===== src/rtl/cmd_pkg.sv =====
// Shared constants, FSM states and command encoding for the command line parser.
// Pure declarations: no logic, no latency, no flow control.
package cmd_pkg;

  localparam logic [7:0] CH_BS    = 8'h08;
  localparam logic [7:0] CH_CR    = 8'h0D;
  localparam logic [7:0] CH_SPACE = 8'h20;
  localparam logic [7:0] CH_0     = 8'h30;
  localparam logic [7:0] CH_9     = 8'h39;
  localparam logic [7:0] CH_V     = 8'h56;
  localparam logic [7:0] CH_A     = 8'h41;
  localparam logic [7:0] CH_F     = 8'h46;
  localparam logic [7:0] CH_V_LC  = 8'h76;
  localparam logic [7:0] CH_A_LC  = 8'h61;
  localparam logic [7:0] CH_F_LC  = 8'h66;

  typedef enum logic [1:0] {
    ST_COLLECT,
    ST_PARSE,
    ST_COMMIT
  } state_t;

  typedef enum logic [1:0] {
    CMD_NONE,
    CMD_VEL,
    CMD_ANG,
    CMD_FIRE
  } cmd_t;

  function automatic cmd_t decode_cmd(input logic [7:0] c);
    case (c)
      CH_V, CH_V_LC: return CMD_VEL;
      CH_A, CH_A_LC: return CMD_ANG;
      CH_F, CH_F_LC: return CMD_FIRE;
      default:       return CMD_NONE;
    endcase
  endfunction

  function automatic logic is_digit(input logic [7:0] c);
    return (c >= CH_0) && (c <= CH_9);
  endfunction

endpackage


===== src/rtl/command_line_parser_if.sv =====
// Character strobe in, parsed command words and completed line out.
// Strobe-only input with no ready; busy tells upstream that strobes are being dropped.
interface command_line_parser_if #(
  parameter int MAX_CHARS = 32
);
  logic [7:0]             input_character;
  logic                   input_made;
  logic [31:0]            velocity;
  logic [31:0]            angle;
  logic                   fire;
  logic [8*MAX_CHARS-1:0] line_content;
  logic                   line_ready;
  logic                   cmd_error;
  logic                   busy;

  modport master (
    output input_character, input_made,
    input  velocity, angle, fire, line_content, line_ready, cmd_error, busy
  );

  modport slave (
    input  input_character, input_made,
    output velocity, angle, fire, line_content, line_ready, cmd_error, busy
  );
endinterface


===== src/rtl/line_buffer.sv =====
// Character line store with append, backspace, clear and indexed read; updates on the next edge.
// No backpressure: appends to a full buffer and backspaces on an empty one are ignored.
module line_buffer
  import cmd_pkg::*;
#(
  parameter int MAX_CHARS = 32,
  parameter int LW        = $clog2(MAX_CHARS + 1),
  parameter int IW        = $clog2(MAX_CHARS)
) (
  input  logic                   clock,
  input  logic                   reset,
  input  logic                   wr_en,
  input  logic [7:0]             wr_dat,
  input  logic                   bs_en,
  input  logic                   clear,
  output logic [LW-1:0]          length,
  input  logic [IW-1:0]          rd_idx,
  output logic [7:0]             rd_dat,
  output logic [8*MAX_CHARS-1:0] flat
);

  logic [7:0]    mem [MAX_CHARS];
  logic [LW-1:0] len_q;
  logic [IW-1:0] wr_ptr;
  logic [IW-1:0] bs_ptr;

  assign wr_ptr = IW'(len_q);
  assign bs_ptr = IW'(len_q - LW'(1));

  // Erased slots go back to space so the flattened view never shows stale text.
  always_ff @(posedge clock) begin
    if (reset || clear) begin
      for (int i = 0; i < MAX_CHARS; i++) mem[i] <= CH_SPACE;
      len_q <= '0;
    end else if (wr_en && (len_q < LW'(MAX_CHARS))) begin
      mem[wr_ptr] <= wr_dat;
      len_q       <= len_q + LW'(1);
    end else if (bs_en && (len_q != '0)) begin
      mem[bs_ptr] <= CH_SPACE;
      len_q       <= len_q - LW'(1);
    end
  end

  assign length = len_q;
  assign rd_dat = mem[rd_idx];

  for (genvar g = 0; g < MAX_CHARS; g++) begin : g_flat
    assign flat[8*g +: 8] = mem[g];
  end

endmodule


===== src/rtl/command_line_parser.sv =====
// Line editor and V/A/F command parser; Enter with L chars publishes results L+1 cycles later.
// No backpressure: strobes arriving while busy (PARSE/COMMIT) are silently dropped.
module command_line_parser
  import cmd_pkg::*;
#(
  parameter int MAX_CHARS   = 32,
  parameter int VEL_MAX     = 100,
  parameter int ANGLE_MAX   = 180,
  parameter int ANGLE_RESET = 90
) (
  input logic                   clock,
  input logic                   reset,
  command_line_parser_if.slave  bus
);

  localparam int LW = $clog2(MAX_CHARS + 1);
  localparam int IW = $clog2(MAX_CHARS);

  state_t                 state_q, state_d;
  logic [IW-1:0]          idx_q, idx_d;
  logic [15:0]            acc_q, acc_d;
  cmd_t                   cmd_q, cmd_d;
  logic                   err_q, err_d;
  logic                   dig_q, dig_d;
  logic                   ovf_q, ovf_d;
  logic [31:0]            vel_q, vel_d;
  logic [31:0]            ang_q, ang_d;
  logic                   fire_q, fire_d;
  logic                   lr_q, lr_d;
  logic                   ce_q, ce_d;
  logic [8*MAX_CHARS-1:0] lc_q, lc_d;

  logic                   buf_wr;
  logic                   buf_bs;
  logic                   buf_clr;
  logic [LW-1:0]          buf_len;
  logic [7:0]             buf_rd;
  logic [8*MAX_CHARS-1:0] buf_flat;
  logic [19:0]            acc_ext;
  logic [15:0]            acc_sat;
  logic                   last_idx;
  logic                   line_bad;

  line_buffer #(.MAX_CHARS(MAX_CHARS)) u_line_buffer (
    .clock  (clock),
    .reset  (reset),
    .wr_en  (buf_wr),
    .wr_dat (bus.input_character),
    .bs_en  (buf_bs),
    .clear  (buf_clr),
    .length (buf_len),
    .rd_idx (idx_q),
    .rd_dat (buf_rd),
    .flat   (buf_flat)
  );

  // Digit value is the low nibble of '0'..'9'; the accumulator sticks at 0xFFFF.
  assign acc_ext  = (20'(acc_q) * 20'd10) + {16'd0, buf_rd[3:0]};
  assign acc_sat  = (acc_ext > 20'h0FFFF) ? 16'hFFFF : acc_ext[15:0];
  assign last_idx = (LW'(idx_q) == (buf_len - LW'(1)));
  assign line_bad = err_q | ovf_q | (((cmd_q == CMD_VEL) || (cmd_q == CMD_ANG)) && !dig_q);

  always_comb begin
    state_d = state_q;
    idx_d   = idx_q;
    acc_d   = acc_q;
    cmd_d   = cmd_q;
    err_d   = err_q;
    dig_d   = dig_q;
    ovf_d   = ovf_q;
    vel_d   = vel_q;
    ang_d   = ang_q;
    fire_d  = 1'b0;
    lr_d    = 1'b0;
    ce_d    = 1'b0;
    lc_d    = lc_q;
    buf_wr  = 1'b0;
    buf_bs  = 1'b0;
    buf_clr = 1'b0;

    case (state_q)
      ST_COLLECT: begin
        if (bus.input_made) begin
          if (bus.input_character == CH_BS) begin
            buf_bs = 1'b1;
            ovf_d  = 1'b0;
          end else if (bus.input_character == CH_CR) begin
            if (buf_len != '0) begin
              state_d = ST_PARSE;
              idx_d   = '0;
            end
          end else if (buf_len < LW'(MAX_CHARS)) begin
            buf_wr = 1'b1;
          end else begin
            ovf_d = 1'b1;
          end
        end
      end

      ST_PARSE: begin
        if (idx_q == '0) begin
          cmd_d = decode_cmd(buf_rd);
          if (decode_cmd(buf_rd) == CMD_NONE) err_d = 1'b1;
        end else if (is_digit(buf_rd) && ((cmd_q == CMD_VEL) || (cmd_q == CMD_ANG))) begin
          acc_d = acc_sat;
          dig_d = 1'b1;
        end else begin
          err_d = 1'b1;
        end
        if (last_idx) state_d = ST_COMMIT;
        else          idx_d   = idx_q + IW'(1);
      end

      ST_COMMIT: begin
        lc_d = buf_flat;
        lr_d = 1'b1;
        if (line_bad) begin
          ce_d = 1'b1;
        end else begin
          case (cmd_q)
            CMD_VEL:  vel_d  = (32'(acc_q) > 32'(VEL_MAX))   ? 32'(VEL_MAX)   : 32'(acc_q);
            CMD_ANG:  ang_d  = (32'(acc_q) > 32'(ANGLE_MAX)) ? 32'(ANGLE_MAX) : 32'(acc_q);
            CMD_FIRE: fire_d = 1'b1;
            default:  ;
          endcase
        end
        buf_clr = 1'b1;
        idx_d   = '0;
        acc_d   = '0;
        cmd_d   = CMD_NONE;
        err_d   = 1'b0;
        dig_d   = 1'b0;
        ovf_d   = 1'b0;
        state_d = ST_COLLECT;
      end

      default: state_d = ST_COLLECT;
    endcase
  end

  always_ff @(posedge clock) begin
    if (reset) begin
      state_q <= ST_COLLECT;
      idx_q   <= '0;
      acc_q   <= '0;
      cmd_q   <= CMD_NONE;
      err_q   <= 1'b0;
      dig_q   <= 1'b0;
      ovf_q   <= 1'b0;
      vel_q   <= '0;
      ang_q   <= 32'(ANGLE_RESET);
      fire_q  <= 1'b0;
      lr_q    <= 1'b0;
      ce_q    <= 1'b0;
      lc_q    <= {MAX_CHARS{CH_SPACE}};
    end else begin
      state_q <= state_d;
      idx_q   <= idx_d;
      acc_q   <= acc_d;
      cmd_q   <= cmd_d;
      err_q   <= err_d;
      dig_q   <= dig_d;
      ovf_q   <= ovf_d;
      vel_q   <= vel_d;
      ang_q   <= ang_d;
      fire_q  <= fire_d;
      lr_q    <= lr_d;
      ce_q    <= ce_d;
      lc_q    <= lc_d;
    end
  end

  assign bus.velocity     = vel_q;
  assign bus.angle        = ang_q;
  assign bus.fire         = fire_q;
  assign bus.line_content = lc_q;
  assign bus.line_ready   = lr_q;
  assign bus.cmd_error    = ce_q;
  assign bus.busy         = (state_q != ST_COLLECT);

endmodule


===== src/flat_wrapper.sv =====
// flat-port wrapper written by rule: the top's interface ports become plain ports
module command_line_parser_flat import cmd_pkg::*;
#(
  parameter int MAX_CHARS   = 32,
  parameter int VEL_MAX     = 100,
  parameter int ANGLE_MAX   = 180,
  parameter int ANGLE_RESET = 90
)
  (clock, reset, bus_input_character, bus_input_made, bus_velocity, bus_angle, bus_fire, bus_line_content, bus_line_ready, bus_cmd_error, bus_busy);
  command_line_parser_if #(.MAX_CHARS(MAX_CHARS)) bus_i ();
  input logic clock;
  input logic reset;
  input wire logic [$bits(bus_i.input_character)-1:0] bus_input_character;
  input wire logic [$bits(bus_i.input_made)-1:0] bus_input_made;
  output wire logic [$bits(bus_i.velocity)-1:0] bus_velocity;
  output wire logic [$bits(bus_i.angle)-1:0] bus_angle;
  output wire logic [$bits(bus_i.fire)-1:0] bus_fire;
  output wire logic [$bits(bus_i.line_content)-1:0] bus_line_content;
  output wire logic [$bits(bus_i.line_ready)-1:0] bus_line_ready;
  output wire logic [$bits(bus_i.cmd_error)-1:0] bus_cmd_error;
  output wire logic [$bits(bus_i.busy)-1:0] bus_busy;
  assign bus_i.input_character = bus_input_character;
  assign bus_i.input_made = bus_input_made;
  assign bus_velocity = bus_i.velocity;
  assign bus_angle = bus_i.angle;
  assign bus_fire = bus_i.fire;
  assign bus_line_content = bus_i.line_content;
  assign bus_line_ready = bus_i.line_ready;
  assign bus_cmd_error = bus_i.cmd_error;
  assign bus_busy = bus_i.busy;
  command_line_parser #(.MAX_CHARS(MAX_CHARS), .VEL_MAX(VEL_MAX), .ANGLE_MAX(ANGLE_MAX), .ANGLE_RESET(ANGLE_RESET)) u_core (.clock(clock), .reset(reset), .bus(bus_i));
endmodule

===== config.mk =====
export PLATFORM = asap7
export DESIGN_NAME = command_line_parser_flat
export DESIGN_NICKNAME = d
export VERILOG_FILES = /design/src/rtl/cmd_pkg.sv /design/src/rtl/command_line_parser_if.sv /design/src/rtl/line_buffer.sv /design/src/rtl/command_line_parser.sv /design/src/flat_wrapper.sv
export SDC_FILE = /design/constraint.sdc
export NUM_CORES = 1
export LEC_CHECK = 0
export ABC_AREA = 1
export BUFFER_PORTS_ARGS = -buffer_cell BUFx2_ASAP7_75t_R
export CORE_MARGIN = 1
export CORE_UTILIZATION = 59
export CORNER = TC
export CTS_CLUSTER_DIAMETER = 8
export DETAILED_ROUTE_END_ITERATION = 16
export PLACE_DENSITY = 0.86
export SYNTH_ARGS = -nofsm -noshare
export SYNTH_HDL_FRONTEND = slang
export SYNTH_SLANG_ARGS = --single-unit
export TNS_END_PERCENT = 1

===== constraint.sdc =====
# times in ps, capacitances in fF
create_clock -name clock -period 800 [get_ports clock]
set_input_delay 40 -clock clock [delete_from_list [all_inputs] [get_ports clock]]
set_output_delay 40 -clock clock [all_outputs]
set_load 1 [all_outputs]

* Word-level counts from Yosys, hierarchy flattened
Memory sizes are Yosys's and may differ from the RTL's. A register that Yosys moved wholly into a read port is not among the register bits. Index checks and enable logic that the tools add are counted.
Operators by class: multiplexer cells 64, magnitude comparators 6, reductions and logical operators 32, bitwise gates (word level) 4, multipliers 1, divide/modulo/power cells 0, equal/unequal tests 27, shifts and indexed selects 0, add/subtract/negate cells 4
Operator list (count):
- $mux W16 | 5
- $eq A8 B7 Y1 const B | 6
- $mux W5 | 9
- $pmux W16 S2 | 1
- $mux W1 | 31
- $add A20 B4 Y20 | 1
- $gt A20 B16 Y1 const B | 1
- $mul A16 B3 Y19 const B | 1
- $eq A8 B4 Y1 const B | 2
- $gt A16 B7 Y1 const B | 1
- $gt A16 B8 Y1 const B | 1
- $mux W8 | 2
- $reduce_or A8 Y1 | 2
- $pmux W5 S3 | 1
- $mux W2 | 7
- $mux W6 | 2
- $reduce_and A3 Y1 | 4
- $ne A2 B1 Y1 const B | 5
- $ne A3 B2 Y1 const B | 3
- $ge A8 B6 Y1 const B | 1
- $le A8 B6 Y1 const B | 1
- $ne A2 B2 Y1 const B | 4
- $pmux W2 S2 | 2
- $reduce_bool A2 Y1 | 4
- 25 further kinds | 41
Storage, ports and cells: flip-flop bits (word level) 101, RAM bits 256, logic and storage cells 152, bits in read-only memories 0, memories kept 1, bits in latches 0, output and inout port bits 324, input port bits 11
Memory list:
- u_core.u_line_buffer.mem | words 32, bits a word 8, rd ports 33, clocked after Yosys merged registers in 33, write ports 32, line line_buffer.sv:22 | logic [7:0] mem [MAX_CHARS];

* Logic depth before layout (Yosys ltp)
Gate-level depths: netlist of run 1.
depth after elaboration 13, depth in mapped cells 24, depth with buffers taken out 21

* Cells and area by module
A second synthesis of run 1 with hierarchy kept.
Second synthesis, totals: cells, all modules 3513, area total of the unflattened synthesis 465.044 um^2
Modules (own cells, without submodules):
- line_buffer | cells each 1767, instances 1, area each 251.592 um^2, seq. area each 76.399 um^2
- command_line_parser | cells each 1746, instances 1, area each 213.451 um^2, seq. area each 88.063 um^2

* Least setup slack after synthesis of run 1
OpenSTA, ideal clock, no wires.
path type register to register, start register with a tool-made name, end register u_core.acc_q[10], period minus slack after synthesis 586.7 ps, library setup time 21.5 ps, path buffers 3, path slack 213.3 ps, cell stages (with the launch flop) 24, arrival 565.2 ps, required time 778.5 ps, cell sequence DFFHQNx1 > INVx3 > BUFx3 > BUFx3 > OA21x2 > AO32x1 > AO21x1 > AO21x1 > NAND2x1 > AND2x2 > FAx1 > INVx1 > AND2x2 > OAI21x1 > OAI21x1 > NAND3x2 > NOR2x2 > NAND2x1 > OAI21x1 > AOI21x1 > NAND2x2 > BUFx12f > OAI21x1 > AOI21x1
RTL lines:
- end signal: assignment | line command_line_parser.sv:145 | acc_q <= '0;
- end signal: assignment | line command_line_parser.sv:159 | acc_q <= acc_d;
- end: declaration | line command_line_parser.sv:21 | logic [15:0] acc_q, acc_d;

==> impl_metrics.tcl, run 1 <==
set metrics [dict create \
    path_clk_slew_ps 17 \
    hold_viol 0 \
    rr_worst_depth 21 \
    clock.fmax_ghz 1.43 \
    regArea_um2 166 \
    synth.cell_area_um2 380 \
    synthXorXnorAreaFrac_pct 2.54 \
    final_cell_mix "INVx1, DFFHQNx1, AO22x1, BUFx2, NAND2x1" \
    postCtsSetupRepairBufs 0 \
    critPathTopFamily "compound AO/OA/AOI/OAI gates" \
    cts-root-buf "BUFx8" \
    crit_path_top_delay_cell "DFFHQNx3" \
    synth_comb_area_leader "compound AO/OA/AOI/OAI gates" \
    synth-async-reset-ratio_pct 0 \
    rsz0062_at_grt "no" \
    ctsHoldBuffers 0 \
    multi_input_area_um2 168 \
    vias_per_cell 8.15 \
    cts_tree "built" \
    required_ps 873 \
    critPathMaxStageDelay_ps 77 \
    wl_m4_um 1290 \
    hold_path_startpoint "bus_input_made" \
    synth.yosys.warnings 1 \
    crit_top_cell "AO21x1" \
    wl_per_cell_um 2.72 \
    routed_wirelength_um 9150 \
    synth-compound-area-share_pct 29.5 \
    ys_types 44 \
    io_buffers 285 \
    synth_ff_type "DFFHQNx1" \
    stdcell_area_um2 411 \
    htreeDepth 2 \
    overflow 0 \
    hp-class "in2reg" \
    min_period_ps 697 \
    core_area_um2 636 \
    initial_core_util_pct 59.7 \
    drcViolationCount 0 \
    synth_area_leader_cell "DFFHQNx1" \
    die_h_um 27.4 \
    fin_crit_sh_pct 87.2 \
    path_depth 21 \
    gp_congestion 0.624 \
    ys_top_cells_by_area "DFFHQNx1, AO22x1, INVx1, NAND2x1, AO21x1" \
    syn2layout_area_growth_pct 8.34 \
    pre_cts_ws_ps 144 \
    cellLeakagePower_nw 390 \
    end_kind "register" \
    ant_nets 0 \
    cts_resized 0 \
    crit_path_start_kind "register" \
    worst_slew_pin_slew_ps 300 \
    crit_buf_inv 2 \
    yosysSeqAreaShare_pct 43.7 \
    die_area_um2 749 \
    antenna_cells 0 \
    rows 93 \
    status "finished clean" \
    dpl.hpwl_um 6600 \
    ir_drop_v 0.00191 \
    reg2reg_setup_slack_ps 103 \
    wl_m2_um 3040 \
    power.density_nw_per_um2 3940 \
    io_pins 335 \
    cts_sinks 569 \
    grt.total_usage_pct 14.1 \
    placed_cell_area_um2 394 \
    clock_latency_ps 97 \
    path_cells "BUFx10 > AO21x1 > AO21x1 > AO21x1 > AO21x1 > AO21x1 > NAND2x1 > AND2x2 > FAx1 > INVx1 > AND2x2 > OAI21x1 > OAI21x1 > NAND3x2 > NOR2x2 > NAND2x1 > OAI21x1 > AOI21x1 > NAND2x2 > OAI21x1 > AOI21x1" \
    worst_slack_ps 103 \
    grt_max_degree 250 \
    cp_max_fo 128 \
    setup_tns_ps 0 \
    path_class "reg2reg" \
    nets 3116 \
    firstDrtPassIters 5 \
    final_common_cell "INVx1" \
    clockBufferDepth 3 \
    setup_violations 0 \
    maxCapViolCount 0 \
    drtIter0Drc 800 \
    grt_first_pass_wirelength_um 13700 \
    nFillCells 2966 \
    dr_wl_m3_um 4450 \
    yosys.area_share.adder_pct 0.269 \
    synth.top_cell.area_share_pct 43.7 \
    min_to "u_core.state_q[0]" \
    worstPathArrival_ps 770 \
    layout-drive-gt1-share_pct 20.8 \
    avgSynthCellArea_um2 0.129 \
    relSlewSlack_pct 6.14 \
    dr_total_vias 27400 \
    hold-path-cell-count 5 \
    cts_buffers 35 \
    dieWidth_um 27.4 \
    reg2reg_to "u_core.acc_q[0]" \
    grt_pass1_vias 24400 \
    ys_ff_latch 569 \
    synth-simple-area-share_pct 11.9 \
    finalMaxSlewViolations 0 \
    synthCells 2933 \
    clock_skew_ps 10.9 \
]
==> worst reg2reg max path, stage delays in order (launching register included) <==
cell and delay [ps]:
DFFHQNx3 77, BUFx10 53, AO21x1 85, AO21x1 23, AO21x1 20, AO21x1 22, AO21x1 26, NAND2x1 29
AND2x2 31, FAx1 17, INVx1 21, AND2x2 24, OAI21x1 11, OAI21x1 36, NAND3x2 36, NOR2x2 23
NAND2x1 18, OAI21x1 17, AOI21x1 17, NAND2x2 46, OAI21x1 28, AOI21x1 17
==> synth_stat cells, types with 3 or more instances <==
| master | n |
|---|---|
| NAND2x1 | 183 |
| OA22x2 | 3 |
| DFFHQNx1 | 569 |
| OA21x2 | 91 |
| NOR3x1 | 6 |
| OAI21x1 | 81 |
| OA211x2 | 19 |
| BUFx3 | 13 |
| AO21x1 | 182 |
| AOI21x1 | 82 |
| XOR2x2 | 51 |
| OR3x1 | 22 |
| AND3x1 | 43 |
| OR2x2 | 3 |
| AND4x1 | 9 |
| INVx1 | 619 |
| BUFx2 | 195 |
| NOR2x1 | 110 |
| AO32x1 | 129 |
| FAx1 | 5 |
| INVx3 | 3 |
| XNOR2x2 | 8 |
| NOR2x2 | 12 |
| OAI22x1 | 23 |
| INVx2 | 7 |
| AO22x1 | 313 |
| NAND3x1 | 10 |
| AND2x2 | 62 |
| NAND2x2 | 13 |
| AO221x1 | 5 |
| BUFx4f | 3 |
| AOI22x1 | 32 |
| BUFx6f | 12 |
==> stage by stage <==
stage / hold WS (ps) / instances / utilization (%) / power (mW)
2_1_floorplan: 50.0 / 2981 / - / 0.961
3_5_place_dp: 52.2 / 3294 / 61.9 / 0.967
4_1_cts: 1.29 / 3358 / 64.5 / 1.62
3_3_place_gp: 51.9 / 3294 / 61.9 / 0.966
5_1_grt: 1.42 / 3360 / 64.7 / 1.64
6_report: 4.53 / 3360 / 64.7 / 1.62
==> worst max path at each step <==
stage	to	slack [ps]
global placement	u_core.acc_q[3]	154
detailed placement	u_core.acc_q[1]	144
floorplan	u_core.acc_q[10]	213
CTS	u_core.acc_q[9]	135
finish	u_core.acc_q[0]	103
global route	u_core.acc_q[7]	88
==> area by class of cell <==
type	count	share of cell area [%]
multi-input combinational	1507	40.8
tap	233	1.65
clock inverter	14	0.925
tie	49	0.521
clock buffer	50	3.15
sequential	569	40.4
timing repair buffer	308	5.84
inverter	630	6.76
==> routing by layer <==
metal | GRT usage, % | up-vias
M7 | 0 | -
M6 | 0 | 0
M5 | 3.35 | 2
M4 | 4.36 | 399
M3 | 28.8 | 2421
M2 | 32.2 | 14600
M1 | - | 9976
==> registers in the layout, indices dropped and copies added, names as in the netlist, 2 cells and up, named ones only <==
signal,count
u_core.state_q,2
u_core.u_line_buffer.mem,256
u_core.idx_q,5
u_core.u_line_buffer.length,6
bus_line_content,256
u_core.acc_q,16
u_core.bus.velocity,7
u_core.cmd_q,2
u_core.bus.angle,8
==> power breakdown <==
group | internal [mW] | total (mW) | switching [mW]
Clock | 0.354 | 0.682 | 0.327
Sequential | 0.852 | 0.857 | 0.00480
Combinational | 0.0261 | 0.0833 | 0.0570
==> cells by family after synthesis <==
family          count (synthesis)
compound gates                962
buf+inv                       856
flops                         569
simple gates                  480
xor+xnor                       60
fa+ha+maj                       5
other cells                     1
Power figures use the tool's default switching activity.
==> run 2, diff against run 1 <==
Clock period 800 ps to 768 ps, I/O delays scaled along.
==> run 2 against run 1 <==
The run now ends with slew limit unresolved. Total power increased by 5.4%. Global-route usage up 0.077 points. Critical path depth stayed put. Cell area up 0.29%. Largest power group unchanged.
==> impl_metrics.tcl, run 2 (synthesis gave the netlist of run 1 again) <==
set metrics [dict create \
    min_period_ps 757 \
    crit_path_start_kind "register" \
    dpl.hpwl_um 6630 \
    pwr-share-comb_pct 5.2 \
    routed_wirelength_um 9240 \
    nFillCells 2913 \
    ir_drop_v 0.00187 \
    vias_per_cell 8.08 \
    power.density_nw_per_um2 4150 \
    clock_latency_ps 100 \
    p_int_mw 1.30 \
    hp-class "in2reg" \
    cts_resized 0 \
    pwr-share-clk_pct 42.6 \
    required_ps 842 \
    clock_skew_ps 13.8 \
    cts_buffers 35 \
    cts_tree "built" \
    firstDrtPassIters 4 \
    timing.hold.ws_ps 4.35 \
    seq_power_share_pct 52.2 \
    clock.fmax_ghz 1.32 \
    clockBufferDepth 3 \
    core_area_um2 636 \
    final_cell_mix "INVx1, DFFHQNx1, AO22x1, BUFx2, NAND2x1" \
    hold_viol 0 \
    rr_worst_depth 21 \
    hold-path-cell-count 3 \
    cellLeakagePower_nw 390 \
    pre_cts_ws_ps 80.0 \
    dr_total_vias 27200 \
    htreeDepth 2 \
    setup_tns_ps 0 \
    die_area_um2 749 \
    rsz0062_at_grt "no" \
    path_class "reg2reg" \
    layout-drive-gt1-share_pct 21.1 \
    p_switching_uw 409 \
    gp_congestion 0.638 \
    worstPathArrival_ps 831 \
    cp_max_fo 128 \
    grt.total_usage_pct 14.2 \
    maxCapViolCount 0 \
    fin_crit_sh_pct 98.6 \
    p_sw_share_pct 23.9 \
    antenna_cells 0 \
    cts_sinks 569 \
    setup_violations 0 \
    end_kind "register" \
    stdcell_area_um2 413 \
    drtIter0Drc 817 \
    status "finished, violations left" \
    failed_checks "slew limit" \
    grt_first_pass_wirelength_um 13800 \
    io_pins 335 \
    wl_per_cell_um 2.74 \
    die_h_um 27.4 \
    cts-root-buf "BUFx8" \
    relSlewSlack_pct -4.12 \
    grt_max_degree 183 \
    worst_slack_ps 10.6 \
    grt_pass1_vias 24400 \
    nets 3128 \
    final_common_cell "INVx1" \
    rows 93 \
    syn2layout_area_growth_pct 8.66 \
    path_clk_slew_ps 18 \
    io_buffers 285 \
    finalMaxSlewViolations 26 \
    overflow 0 \
    dieWidth_um 27.4 \
    drcViolationCount 0 \
    reg2reg_setup_slack_ps 11 \
    ant_nets 0 \
    initial_core_util_pct 59.7 \
    placed_cell_area_um2 394 \
    worst_slew_pin_slew_ps 333 \
]
## run 2: changes by cell type in the layout (fill, tap and decap cells not counted), moves of 2 or more
cell          delta
INVx5            -2
BUFx3            +4
BUFx6f           +4
BUFx4f           -4
CKINVDCx5p33     +2
CKINVDCx10       -2
BUFx2            +8
## run 2: worst paths after layout
path | startpoint | to
min | reset | u_core.cmd_q[1]
max reg2reg | register | u_core.acc_q[1]
min reg2reg | u_core.u_line_buffer.mem[24][4] | u_core.u_line_buffer.mem[24][4]
max | register | u_core.acc_q[1]
## run 2: layout make-up
cell class	count	area (um2)	share of cell area (%)
clock inverters	14	4.18	1.01
repair buffers	320	24.4	5.91
well taps	233	6.79	1.65
multi-input cells	1507	168	40.7
tie cells	49	2.14	0.520
inverters	630	27.8	6.74
clock buffers	50	13.4	3.25
flip-flops and latches	569	166	40.2
## run 2: metrics by stage
| step | util (%) | total power, mW | std cells |
|---|---|---|---|
| 4_1_cts | 64.9 | 1.71 | 3372 |
| 6_report | 64.9 | 1.71 | 3372 |
| 3_5_place_dp | 62.0 | 1.01 | 3301 |
| 2_1_floorplan | - | 1.00 | 2981 |
| 5_1_grt | 64.9 | 1.73 | 3372 |
| 3_3_place_gp | 62.0 | 1.01 | 3301 |
## run 2: power groups by stage
stage                     clock (mW)  sequential (mW)  combinational (mW)
final                          0.729            0.893              0.0884
after global routing           0.752            0.890              0.0906
after CTS                      0.727            0.895              0.0860
after detailed placement           0            0.924              0.0850
after global placement             0            0.923              0.0836
after floorplan                    0            0.922              0.0785
## run 2: repair_timing
action,4_1_cts,5_1_grt
setup buffers,0,0
hold endpoints to repair,7,0
hold buffers,7,0
## run 2: critical path: stages (launching register included)
cell and delay, ps:
DFFHQNx3 76, BUFx6f 54, AO21x1 57, AO21x1 24, AO21x1 21, AO21x1 20
AO21x1 23, NAND2x1 27, AND2x2 30, FAx1 17, INVx1 21, AND2x2 24
OAI21x1 11, OAI21x1 35, NAND3x2 35, NOR2x2 22, NAND2x1 17, OAI21x1 17
AOI21x1 19, NAND2x2 48, OAI21x1 22, AOI21x1 18
## run 2: metal layers
| layer | GRT usage [%] | wire length, um | up-vias |
|---|---|---|---|
| M4 | 3.84 | 1280 | 365 |
| M3 | 28.9 | 4500 | 2293 |
| M7 | 0 | 0 | - |
| M2 | 32.8 | 3090 | 14600 |
| M1 | - | - | 10000 |
| M5 | 3.55 | 372 | 0 |
| M6 | 0 | 0 | 0 |
==> run 3, diff against run 2 <==
==> constraint.sdc (replaced) <==
# times in ps, capacitances in fF
create_clock -name clock -period 768 [get_ports clock]
set_input_delay 153.6 -clock clock [delete_from_list [all_inputs] [get_ports clock]]
set_output_delay 153.6 -clock clock [all_outputs]
set_load 1 [all_outputs]
==> run 3 against run 2 <==
The run now ends clean. Global-route usage about the same. Wire length about the same. Register-to-register slack improved by 35 ps. Flip-flop and latch count unchanged. Clock power decreased by 7.0%. Clock skew decreased by 1.6 ps. Maximum frequency increased by 4.9%. Hold slack improved by 50 ps. First-iteration DRC count decreased by 8.0%. Sequential power about the same. Non-clock buffer count unchanged. Total power decreased by 2.9%. Critical path type unchanged.
==> impl_metrics.tcl, run 3 (synthesis gave the netlist of run 1 again) <==
set metrics [dict create \
    min_to "u_core.err_q" \
    min_period_ps 722 \
    multi_input_area_um2 168 \
    crit_path_start_kind "register" \
    nets 3128 \
    final_cell_mix "INVx1, DFFHQNx1, AO22x1, BUFx2, NAND2x1" \
    stdcell_area_um2 412 \
    power.density_nw_per_um2 4040 \
    syn2layout_area_growth_pct 8.40 \
    timing.hold.ws_ps 54.3 \
    io_buffers 285 \
    hold_path_startpoint "u_core.err_q" \
    p_sw_share_pct 24.5 \
    post-place-cells 3305 \
    crit_buf_inv 2 \
    regArea_um2 166 \
    dpl.hpwl_um 6640 \
    rr_worst_depth 19 \
    ant_nets 0 \
    routed_wirelength_um 9240 \
    cp_max_fo 128 \
    grt_pass1_vias 24700 \
    required_ps 839 \
    antenna_cells 0 \
    hold-path-cell-count 1 \
    core_area_um2 636 \
    postCtsSetupRepairBufs 0 \
    finalNonFillerCells 3367 \
    grt_max_degree 154 \
    hp-class "reg2reg" \
    worst_slack_ps 45.9 \
    crit_top_cell "OAI21x1" \
    ctsHoldBuffers 0 \
    layout-drive-gt1-share_pct 21.0 \
    dr_total_vias 27500 \
    pwr-share-comb_pct 5.4 \
    dieWidth_um 27.4 \
    reg2reg_setup_slack_ps 46 \
    final_common_cell "INVx1" \
    rows 93 \
    ir_drop_v 0.00204 \
    pre_cts_ws_ps 65.8 \
    setup_violations 0 \
    p_int_mw 1.25 \
    path_clk_slew_ps 19 \
    reg2reg_to "u_core.acc_q[10]" \
    seq_power_share_pct 53.8 \
    maxCapViolCount 0 \
    clock_skew_ps 12.2 \
    placed_cell_area_um2 395 \
    drtIter0Drc 752 \
    pwr-share-clk_pct 40.8 \
    htreeDepth 2 \
    clock.fmax_ghz 1.38 \
    overflow 0 \
    cts_sinks 569 \
    hold_viol 0 \
    drcViolationCount 0 \
    critPathMaxStageDelay_ps 77 \
    worstPathArrival_ps 794 \
    nFillCells 3046 \
    cellLeakagePower_nw 390 \
    io_pins 335 \
    status "finished clean" \
    setup_tns_ps 0 \
    crit_path_top_delay_cell "DFFHQNx3" \
    initial_core_util_pct 59.7 \
    clockBufferDepth 3 \
    critPathTopFamily "compound AO/OA/AOI/OAI gates" \
    cts_buffers 35 \
    p_total_mw 1.66 \
    p_switching_uw 407 \
    die_area_um2 749 \
    end_kind "register" \
    fin_crit_sh_pct 94.0 \
    path_class "reg2reg" \
    path_cells "BUFx10 > NAND2x1 > AO21x1 > OA211x2 > AOI211x1 > OA21x2 > AO21x1 > FAx1 > INVx1 > AND2x2 > OAI21x1 > OAI21x1 > NAND3x2 > NOR3x1 > NAND3x1 > AOI21x1 > NAND2x2 > OAI21x1 > AOI21x1" \
    vias_per_cell 8.18 \
    grt.total_usage_pct 14.1 \
    clock_latency_ps 97 \
    grt_first_pass_wirelength_um 13700 \
    finalMaxSlewViolations 0 \
    post-route-util_pct 64.7 \
    rsz0062_at_grt "no" \
    cts_tree "built" \
    die_h_um 27.4 \
    gp_congestion 0.618 \
    wl_per_cell_um 2.74 \
    cts_resized 0 \
    firstDrtPassIters 5 \
    worst_slew_pin_slew_ps 246 \
    relSlewSlack_pct 23.2 \
    cts-root-buf "BUFx8" \
]
[run 3: layout make-up]
type / count / share of cell area, %
well taps: 233 / 1.65
multi-input cells: 1507 / 40.8
tie cells: 49 / 0.521
flip-flops and latches: 569 / 40.3
clock inverters: 14 / 0.971
repair buffers: 320 / 6.15
inverters: 630 / 6.76
clock buffers: 45 / 2.84
[run 3: power groups by stage]
stage               clock, mW  sequential [mW]  combinational [mW]
floorplan                   0            0.922              0.0785
global placement            0            0.923              0.0843
detailed placement          0            0.924              0.0857
CTS                     0.675            0.895              0.0861
global route            0.701            0.891              0.0920
finish                  0.678            0.893              0.0897
[run 3: worst max-delay path by stage]
stage	startpoint	endpoint	slack (ps)	cells after the start
after floorplan	register	u_core.acc_q[10]	181	23
after global placement	bus_input_character[5]	u_core.u_line_buffer.mem[24][5]	81	14
after detailed placement	bus_input_character[5]	u_core.u_line_buffer.mem[24][5]	66	14
after CTS	register	u_core.acc_q[0]	80	19
after global routing	register	u_core.acc_q[10]	41	19
final	register	u_core.acc_q[10]	46	19
[run 3: routing by layer]
metal | track usage, % | routed length, um | vias to the layer above
M7 | 0 | 0 | -
M6 | 0 | 4 | 2
M5 | 3.88 | 385 | 6
M4 | 4.43 | 1320 | 376
M3 | 28.9 | 4500 | 2382
M2 | 31.7 | 3030 | 14800
M1 | - | - | 9996
